$ cat src/rtl/sprite_fetch_pipe.sv
// rtl/sprite_fetch_pipe.sv - three-stage sprite hit-test / RAM fetch / transparency pipeline
module sprite_fetch_pipe #(
    parameter int DATA_WIDTH = 8,
    parameter int ADDR_WIDTH = 16,
    parameter int SPR_W      = 16,
    parameter int SPR_H      = 16,
    parameter int N_FRAMES   = 4,
    parameter int FRAME_DIV  = 8,
    parameter logic [DATA_WIDTH-1:0] TRANSP   = 8'hFF,
    parameter logic [DATA_WIDTH-1:0] BG_COLOR = 8'h00
) (
    input  logic                  clk,
    input  logic                  reset_n,
    input  logic                  vsync_start,
    input  logic                  anim_en,
    input  logic                  pos_we,
    input  logic [9:0]            pos_x_i,
    input  logic [9:0]            pos_y_i,
    input  logic [9:0]            pixel_x,
    input  logic [9:0]            pixel_y,
    input  logic                  pixel_valid,
    output logic                  ram_en,
    output logic                  ram_we,
    output logic [ADDR_WIDTH-1:0] ram_addr,
    input  logic [DATA_WIDTH-1:0] ram_data,
    output logic [DATA_WIDTH-1:0] pix_o,
    output logic                  pix_hit_o,
    output logic                  pix_valid_o
);

    localparam int DIV_W       = (FRAME_DIV > 1) ? $clog2(FRAME_DIV) : 1;
    localparam int FRM_W       = (N_FRAMES > 1) ? $clog2(N_FRAMES) : 1;
    localparam int FRAME_WORDS = SPR_W * SPR_H;

    logic [9:0]       pend_x, pend_y;
    logic [9:0]       act_x, act_y;
    logic [DIV_W-1:0] div_cnt;
    logic [FRM_W-1:0] frame_idx;

    logic                  hit0;
    logic [10:0]           sx_end, sy_end;
    logic [9:0]            dx, dy;
    logic [ADDR_WIDTH-1:0] addr0;

    logic hit1, valid1;
    logic hit2, valid2;
    logic opaque;

    assign ram_we = 1'b0;

    // A write coinciding with vsync bypasses the pending register so it takes effect this frame.
    always_ff @(posedge clk or negedge reset_n) begin
        if (!reset_n) begin
            pend_x <= '0;
            pend_y <= '0;
            act_x  <= '0;
            act_y  <= '0;
        end else begin
            if (pos_we) begin
                pend_x <= pos_x_i;
                pend_y <= pos_y_i;
            end
            if (vsync_start) begin
                if (pos_we) begin
                    act_x <= pos_x_i;
                    act_y <= pos_y_i;
                end else begin
                    act_x <= pend_x;
                    act_y <= pend_y;
                end
            end
        end
    end

    always_ff @(posedge clk or negedge reset_n) begin
        if (!reset_n) begin
            div_cnt   <= '0;
            frame_idx <= '0;
        end else if (vsync_start && anim_en) begin
            if (div_cnt == DIV_W'(FRAME_DIV - 1)) begin
                div_cnt   <= '0;
                frame_idx <= (frame_idx == FRM_W'(N_FRAMES - 1)) ? '0 : frame_idx + 1'b1;
            end else begin
                div_cnt <= div_cnt + 1'b1;
            end
        end
    end

    // Bounds are formed at 11 bits so a sprite near x/y=1023 is clipped instead of wrapping to 0.
    assign sx_end = {1'b0, act_x} + 11'(SPR_W);
    assign sy_end = {1'b0, act_y} + 11'(SPR_H);

    assign hit0 = pixel_valid
                  && (pixel_x >= act_x) && ({1'b0, pixel_x} < sx_end)
                  && (pixel_y >= act_y) && ({1'b0, pixel_y} < sy_end);

    assign dx = pixel_x - act_x;
    assign dy = pixel_y - act_y;

    assign addr0 = ADDR_WIDTH'(frame_idx) * ADDR_WIDTH'(FRAME_WORDS)
                 + ADDR_WIDTH'(dy) * ADDR_WIDTH'(SPR_W)
                 + ADDR_WIDTH'(dx);

    assign opaque = hit2 && (ram_data != TRANSP);

    always_ff @(posedge clk or negedge reset_n) begin
        if (!reset_n) begin
            ram_en      <= 1'b0;
            ram_addr    <= '0;
            hit1        <= 1'b0;
            valid1      <= 1'b0;
            hit2        <= 1'b0;
            valid2      <= 1'b0;
            pix_o       <= '0;
            pix_hit_o   <= 1'b0;
            pix_valid_o <= 1'b0;
        end else begin
            ram_en      <= 1'b1;
            ram_addr    <= hit0 ? addr0 : '0;
            hit1        <= hit0;
            valid1      <= pixel_valid;
            hit2        <= hit1;
            valid2      <= valid1;
            pix_o       <= opaque ? ram_data : BG_COLOR;
            pix_hit_o   <= opaque;
            pix_valid_o <= valid2;
        end
    end

endmodule

$ cat config.mk
export PLATFORM = asap7
export DESIGN_NAME = sprite_fetch_pipe
export DESIGN_NICKNAME = d
export VERILOG_FILES = /design/src/rtl/sprite_fetch_pipe.sv
export SDC_FILE = /design/constraint.sdc
export NUM_CORES = 1
export LEC_CHECK = 0
export ABC_AREA = 1
export BUFFER_PORTS_ARGS = -buffer_cell BUFx2_ASAP7_75t_R
export CAP_MARGIN = 10
export CORE_MARGIN = 2
export CORE_UTILIZATION = 31
export CORNER = BC
export DETAILED_ROUTE_END_ITERATION = 16
export PLACE_DENSITY_LB_ADDON = 0.2
export SETUP_SLACK_MARGIN = 15.0
export SYNTH_ARGS = -nofsm -noshare
export SYNTH_HDL_FRONTEND = slang
export SYNTH_SLANG_ARGS = --single-unit
$ cat constraint.sdc
# times in ps, capacitances in fF
create_clock -name clk -period 390 [get_ports clk]
set_input_delay 58.5 -clock clk [delete_from_list [all_inputs] [get_ports clk]]
set_output_delay 58.5 -clock clk [all_outputs]
set_load 0.5 [all_outputs]
# Word-level counts from Yosys, hierarchy flattened
# Cells that the tools add are included.
# word_totals
register_bits	76
input_bits	54
elab_cells	43
# classes
add_sub_neg	8
n_lt_le_gt_ge	4
eq_ne	3
mux	6
n_reduce_logical	7
# op_table
cell	count
10-bit by 5-bit adder with 11-bit output (second input constant)	2
10-bit by 11-bit less-than comparator with 1-bit output	2
10-bit >= comparator	2
10-bit 2-to-1 mux	2
10-bit subtractor	2
15-bit by 10-bit adder with 16-bit output	1
16-bit 2-to-1 mux	1
10-bit by 14-bit adder with 15-bit output	1
8-bit 2-to-1 mux	1
8-bit inequality test (second input constant)	1
1-bit logical AND	6
3-bit by 1-bit adder with 3-bit output (second input constant)	1
3-bit == test (second input constant)	1
3-bit 2-to-1 mux	1
2-bit by 1-bit adder with 2-bit output (second input constant)	1
2-bit == test (second input constant)	1
2-bit 2-to-1 mux	1
2-bit AND reduction	1

# Depth between registers and ports, before layout
# Gate-level depths: netlist of run 1.
# depth
ltp_word	6
mapped_depth	15

# Least setup slack after synthesis of run 1
# Ideal clock, no wire load.
# synth_timing
kind	reg-to-reg
from	register act_x[1]
to	register ram_addr[9]
t_arrival_ps	317.2
setup_slack_ps	57.4
stages_incl_launch_ff	16
path_buffers	0
cell_sequence	DFFASRHQNx1 INVx1 FAx1 INVx1 OAI21x1 AOI21x1 OAI21x1 AO221x1 OA21x2 XNOR2x2 FAx1 XNOR2x2 XOR2x2 XNOR2x2 XOR2x2 AOI21x1
# synth_via
elab_chain_cells	6
elab_cells_between_ends	10
classes_between	3 x add/sub; 2 x order compare; 1 x mux; 4 x reduce/logical
# synth_rtl
element	line_no	text
start, declared	36	logic [9:0] act_x, act_y;
start signal, assigned	65	act_x <= pos_x_i;
start signal, assigned	68	act_x <= pend_x;
10-bit by 5-bit adder with 11-bit output / 10-bit >= comparator (equally long branches)	90, 94	
10-bit by 11-bit less-than comparator with 1-bit output / 1-bit logical AND (equally long branches)	94	&& (pixel_x >= act_x) && ({1'b0, pixel_x} < sx_end)
1-bit logical AND	94	
1-bit logical AND (2 in a row)	95	&& (pixel_y >= act_y) && ({1'b0, pixel_y} < sy_end);
16-bit 2-to-1 mux *	119	ram_addr <= hit0 ? addr0 : '0;
end signal, assigned	119	
end, declared	24	output logic [ADDR_WIDTH-1:0] ram_addr,
# Every way passes the cells marked *; elsewhere a longest branch is shown, timed or not.
# A chain may end at the register's enable or synchronous reset.

# Final worst setup path of run 1
# Ends and elaborated chain as after synthesis.

==> run metrics, run 1 <==
Placement Cell Area 73.56 µm²; initial DRC count 87; RSZ-0062 raised after global routing no; CTS clk-pin slew, worst paths 18 ps; ANT nets after route 0; r2r startpoint act_x[1]; worst-skew pair later-pin latency 48 ps; share of post-route cells with drive strength above 1 29.63%; min-delay src pixel_valid; Synth Instances 448; final setup fails 0; IO Count 82; vias in the first global route 3809; adder-cell share of the synthesized area 2.756%; fin. max-slew vios 0; postcts setup bufs 0; Mapped Area 63.48 µm²; fin cells 698; hold crit path type input port to register; Hold Worst Slack 11.82 ps; Filler cells 1013; Detailed Place HPWL 952.6 µm; first-pass GRT wire length 1899 µm; Util after Layout 37.62%; Worst Max-Slew Pin Slew 150.8 ps; min setup slack post-route 43.45 ps; # diodes 0; R2R Path End ram_addr[9]; Reg power frac 31.7%; root buffer cell BUFx4; TNS Setup 0 ps; CTS tree done; layout overhead on the synthesized area 18.63%; DR vias 3832; clock sinks 70; post-CTS sizing 0; die area 335.3 µm²; DR WL/cell 1.658 µm; I/O Buffers 74; endpoint of the worst hold path valid1; CP Class register to register; clk_skew 3.867 ps; Core Box Area 200.2 µm²; Synth cell types 37; Hold Violations, Final 0; Gate power share 45.2%; critical path arrival 379 ps; Tmin final 346.5 ps; GP Congestion 0.5304; Syn Area/Cell 0.1417 µm²; CTS buffer count 9; XOR/XNOR Fraction of Synth Area 10.73%; post-route cell area 75.31 µm²; part of the cycle the worst path needs 88.86%; commonest non-fill, non-tap cell in the layout BUFx2; P_int 521.7 µW; htree depth 3; outcome finished, final reports clean; setup slack, reg-to-reg 43 ps; largest net degree at the start of global routing 42; total power 845.3 µW; achievable clock frequency 2886 MHz; Vias/cell 5.490; Slew Limit Headroom 52.89%; die width 18.31 µm; Setup crit end kind register; cell count after placement 682; R2R cell count 15; Placement Setup Slack 30.54 ps; CTS Buffer Depth 2; max-cap viol count 0; Synth Warn # 1; Sw Ratio 38.28%; global route overflow 0; maximum vdd ir drop 2573 µV; 1st-pass router iterations 4; post-synthesis sequential area ratio 41.80%; largest family of logic cells by synthesized area simple AND/OR/NAND/NOR gates; Compound-Gate Fraction of Synth Area 16.63%; nature of the critical path startpoint register; Leakage 36.40 nW; required time of the critical path 423 ps; Simple-Gate Fraction of Synth Area 20.10%; site row count 52; die outline height 18.31 µm; most frequent cells in the layout BUFx2 (75), TIEHIx1 (71), DFFASRHQNx1 (70), INVx1 (69), NOR2x1 (66); CP max FO 4; hold path depth 1; Clock power frac 23.1%; Synth Register Bits 70; post-layout net count 649; Remaining DRCs 0; Post-Route WL 1157 µm; All-Layer GR Usage 4.340%; Hold Buf Count CTS 0; Psw 323.6 µW; initial core utilization 31.72%; power per cell area 11230 nW/µm²
[per-layer routing]
metal  global-route usage [%]  wire length [µm]  vias to the layer above
M1                          -                 -                     1571
M2                      9.360               480                     2062
M3                      7.754               506                      143
M4                      2.267                93                       56
M5                      2.083                76                        0
M6                          0                 0                        0
M7                          0                 0                        -
[logic make-up after synthesis]
group                      Yosys count
AOI/OAI and AO/OA                  100
xor gates and xnor gates            42
adders and majority gates           10
buffers and inverters               92
DFF                                 70
other                                2
and+or+nand+nor                    132
[worst max-delay path: stages (launching register included)]
cell         delay [ps]
DFFASRHQNx1          54
INVx1                16
FAx1                 19
INVx1                14
OAI21x1              13
AOI21x1              11
OAI21x1              15
AO221x1              20
OA21x2               17
XNOR2x2              27
FAx1                 19
XNOR2x2              30
XOR2x2               24
XNOR2x2              25
XOR2x2               19
AOI21x1               8
[power by group through the flow]
stage | clock network, mW | registers, mW | logic [mW]
final | 0.195 | 0.268 | 0.382
after detailed placement | 0 | 0.274 | 0.385
after CTS | 0.201 | 0.268 | 0.386
after global placement | 0 | 0.274 | 0.383
after floorplan | 0 | 0.263 | 0.350
after global routing | 0.210 | 0.270 | 0.402
[final cells by class]
class                   count  area [µm²]  area share, %
repair buffers             76       5.570          7.396
clock inverters             4      0.3499         0.4647
tie cells                  78       3.412          4.530
inverters                  70       3.135          4.163
clock buffers              12       1.400          1.859
well taps                 104       3.033          4.027
multi-input cells         284       31.87          42.32
flip-flops and latches     70       26.54          35.24
[cell usage after synthesis]
library cell / number / share of area (%)
OAI22x1: 2 / 0.46
FAx1: 6 / 1.9
XOR2x2: 29 / 7.3
NOR2x2: 3 / 0.69
OR2x4: 1 / 0.18
BUFx2: 17 / 2.0
AOI21x1: 21 / 3.9
NAND3x1: 4 / 1.0
OR4x1: 1 / 0.16
OR2x2: 4 / 0.55
AND2x2: 23 / 3.2
MAJx2: 4 / 0.83
XOR2x1: 2 / 0.55
TIELOx1: 1 / 0.069
AOI22x1: 3 / 0.69
OA21x2: 4 / 0.64
BUFx3: 2 / 0.28
AO21x1: 48 / 6.6
DFFASRHQNx1: 70 / 42
NOR3x1: 2 / 0.51
BUFx6f: 3 / 0.69
XNOR2x1: 3 / 0.83
AO221x1: 1 / 0.23
TIEHIx1: 1 / 0.069
AOI211x1: 3 / 0.83
AND2x4: 4 / 0.92
OR4x2: 1 / 0.18
AND3x1: 1 / 0.14
XNOR2x2: 8 / 2.0
OAI21x1: 18 / 3.3
INVx1: 69 / 4.8
NAND2x1: 18 / 2.5
AND4x1: 2 / 0.32
NAND2x2: 1 / 0.23
NOR2x1: 66 / 9.1
INVx6: 1 / 0.18
NAND3x2: 1 / 0.46
[worst max-delay path by stage]
stage / startpoint / endpoint / slack [ps]
floorplan: act_x[1] / ram_addr[9] / 57
global placement: pixel_x[0] / ram_addr[9] / 31
detailed placement: pixel_x[0] / ram_addr[9] / 31
CTS: act_y[1] / ram_addr[8] / 43
global route: act_y[1] / ram_addr[8] / 29
finish: act_x[1] / ram_addr[9] / 43
[flip-flops by register name, indices dropped and copies added (netlist names), 2 cells and up]
name,flops
ram_addr,10
act_x,10
pix_o,8
pend_x,10
pend_y,10
frame_idx,2
div_cnt,3
act_y,10
No activity file was read; power rests on OpenSTA's default activity.
==> run 2, diff against run 1 <==
CELL_PAD_IN_SITES_DETAIL_PLACEMENT = 0   (was not set)
CELL_PAD_IN_SITES_GLOBAL_PLACEMENT = 1   (was not set)
==> run 2 against run 1 <==
Effect of this change:
- wire length increased by 0.26%
- first-iteration DRC count increased by 6.9%
- clock power decreased by 3%
- cell count unchanged
- worst setup slack got worse by 1.0 ps
- sequential share of layout area about the same
- hold slack improved by 1.3 ps
- count of clock-buffer cells in the layout increased by 2
- largest power group unchanged
- register-to-register slack about the same
- combinational power about the same
- critical path type unchanged
==> run metrics, run 2 (same netlist as run 1, synthesis figures left out) <==
WL M3 520 µm (was 506 µm); post-CTS sizing 0 (unchanged); I/O Buffers 74 (unchanged); wire length on M2 491 µm (was 480 µm); achievable clock frequency 2877 MHz (was 2886 MHz); Gate power share 45.5% (was 45.2%); Sw Ratio 37.51% (was 38.28%); initial core utilization 31.72% (unchanged); share of post-route cells with drive strength above 1 29.63% (unchanged); Worst Max-Slew Pin Slew 189.0 ps (was 150.8 ps); Hold Buf Count CTS 0 (unchanged); delay-heaviest family, CP XOR/XNOR gates (unchanged); M4 WL post-DR 75 µm (was 93 µm); nature of the critical path startpoint register (unchanged); CP Class register to register (unchanged); Clock power frac 22.6% (was 23.1%); Worst Path Buf+Inv 2 (unchanged); CTS Buffer Depth 2 (unchanged); commonest non-fill, non-tap cell in the layout BUFx2 (unchanged); htree depth 3 (unchanged); CP max FO 4 (unchanged); Slew Limit Headroom 40.94% (was 52.89%); All-Layer GR Usage 4.354% (was 4.340%); Hold Violations, Final 0 (unchanged); GP Congestion 0.5212 (was 0.5304); Reg power frac 31.9% (was 31.7%); die area 335.3 µm² (unchanged); Psw 315.1 µW (was 323.6 µW); CTS buffer count 9 (unchanged); Detailed Place HPWL 949 µm (was 952.6 µm); global route overflow 0 (unchanged); setup slack, reg-to-reg 42 ps (was 43 ps); layout overhead on the synthesized area 18.58% (was 18.63%); post-layout net count 649 (unchanged); clock sinks 70 (unchanged); largest net degree at the start of global routing 47 (was 42); Setup crit end kind register (unchanged); RSZ-0062 raised after global routing no (unchanged); max-cap viol count 0 (unchanged); post-route cell area 75.28 µm² (was 75.31 µm²); CP most frequent cell XNOR2x2 (unchanged); critical path arrival 379 ps (about the same); Post-Route WL 1160 µm (was 1157 µm); vias in the first global route 3804 (was 3809); CTS tree done (unchanged); TNS Setup 0 ps (unchanged); 1st-pass router iterations 4 (unchanged); slowest cell on the critical path DFFASRHQNx1 (unchanged); required time of the critical path 422 ps (was 423 ps); P_int 524.9 µW (was 521.7 µW); root buffer cell BUFx4 (unchanged); ANT nets after route 0 (unchanged); Remaining DRCs 0 (unchanged); die outline height 18.31 µm (unchanged); hold crit path type input port to register (unchanged); CTS clk-pin slew, worst paths 17 ps (was 18 ps); part of the cycle the worst path needs 89.12% (was 88.86%); Vias/cell 5.529 (was 5.490); worst-skew pair later-pin latency 48 ps (about the same); Tmin final 347.6 ps (was 346.5 ps); postcts setup bufs 0 (unchanged); die width 18.31 µm (unchanged); DR WL/cell 1.662 µm (was 1.658 µm); clk_skew 3.939 ps (was 3.867 ps); # diodes 0 (unchanged); outcome finished, final reports clean (unchanged); DR vias 3859 (was 3832); CP cell instances INVx1, FAx1, INVx1, OAI21x1, AOI21x1, OAI21x1, AO221x1, OA21x2, XNOR2x2, FAx1, XNOR2x2, XOR2x2, XNOR2x2, XOR2x2, AOI21x1 (unchanged); fin. max-slew vios 0 (unchanged); first-pass GRT wire length 1871 µm (was 1899 µm); Placement Cell Area 73.56 µm² (unchanged); Core Box Area 200.2 µm² (unchanged); power per cell area 11160 nW/µm² (was 11230 nW/µm²); largest stage delay on the critical path 54 ps (about the same); final setup fails 0 (unchanged); initial DRC count 93 (was 87); IO Count 82 (unchanged); most frequent cells in the layout BUFx2 (77), TIEHIx1 (71), DFFASRHQNx1 (70), INVx1 (69), NOR2x1 (66) (was BUFx2 (75), TIEHIx1 (71), DFFASRHQNx1 (70), INVx1 (69), NOR2x1 (66)); Leakage 36.36 nW (was 36.40 nW); site row count 52 (unchanged); maximum vdd ir drop 2551 µV (was 2573 µV)
## run 2: path summary, 6_finish.rpt
path | startpoint | endpoint | cells after the start
min in group asynchronous | reset_n | ram_addr[1] | 1
max in group asynchronous | reset_n | frame_idx[1] | 2
max reg2reg | act_x[1] | ram_addr[9] | 15
max | act_x[1] | ram_addr[9] | 15
min reg2reg | valid2 | pix_valid_o | 1
min | pixel_valid | valid1 | 1
## run 2: metal layers
layer	vias up	share of wire [%]	track usage [%]
M7	-	0	0
M3	130	45	7.842
M4	56	6.5	1.864
M5	0	6.3	2.438
M6	0	0	0
M2	2107	42	9.380
M1	1566	-	-
## run 2: power by group through the flow
stage,Clock (mW),Combinational (mW),Sequential [mW]
after floorplan,0,0.350,0.263
after global placement,0,0.383,0.274
after detailed placement,0,0.385,0.274
after CTS,0.197,0.386,0.269
after global routing,0.204,0.402,0.270
final,0.190,0.382,0.268
## run 2: metrics by stage
step                      std cells  total power [mW]  setup WS, ps  utilization [%]  hold WS (ps)
after floorplan                 524            0.6134         57.38                -         30.83
after global placement          682            0.6571         31.74            36.75         31.23
after detailed placement        682            0.6590         30.78            36.75         31.42
after CTS                       698            0.8511         41.22            37.61         9.383
after global routing            698            0.8761         29.59            37.61         8.627
final                           698            0.8401         42.44            37.61         13.09
## run 2: worst reg2reg max path, delay by kind of cell (launching register included)
family,cells,stage delay [ps]
AOI/OAI and AO/OA,6,84
buffers and inverters,2,30
adders and majority gates,2,39
xor gates and xnor gates,5,125
DFF,1,54
## run 2: final cells by class
cell class | instances | area [µm²]
Multi-Input combinational cell | 284 | 31.87
Inverter | 70 | 3.135
Tap cell | 104 | 3.033
Clock inverter | 2 | 0.1750
Sequential cell | 70 | 26.54
Fill cell | 1020 | 124.9
Tie cell | 78 | 3.412
Timing Repair Buffer | 76 | 5.570
Clock buffer | 14 | 1.545
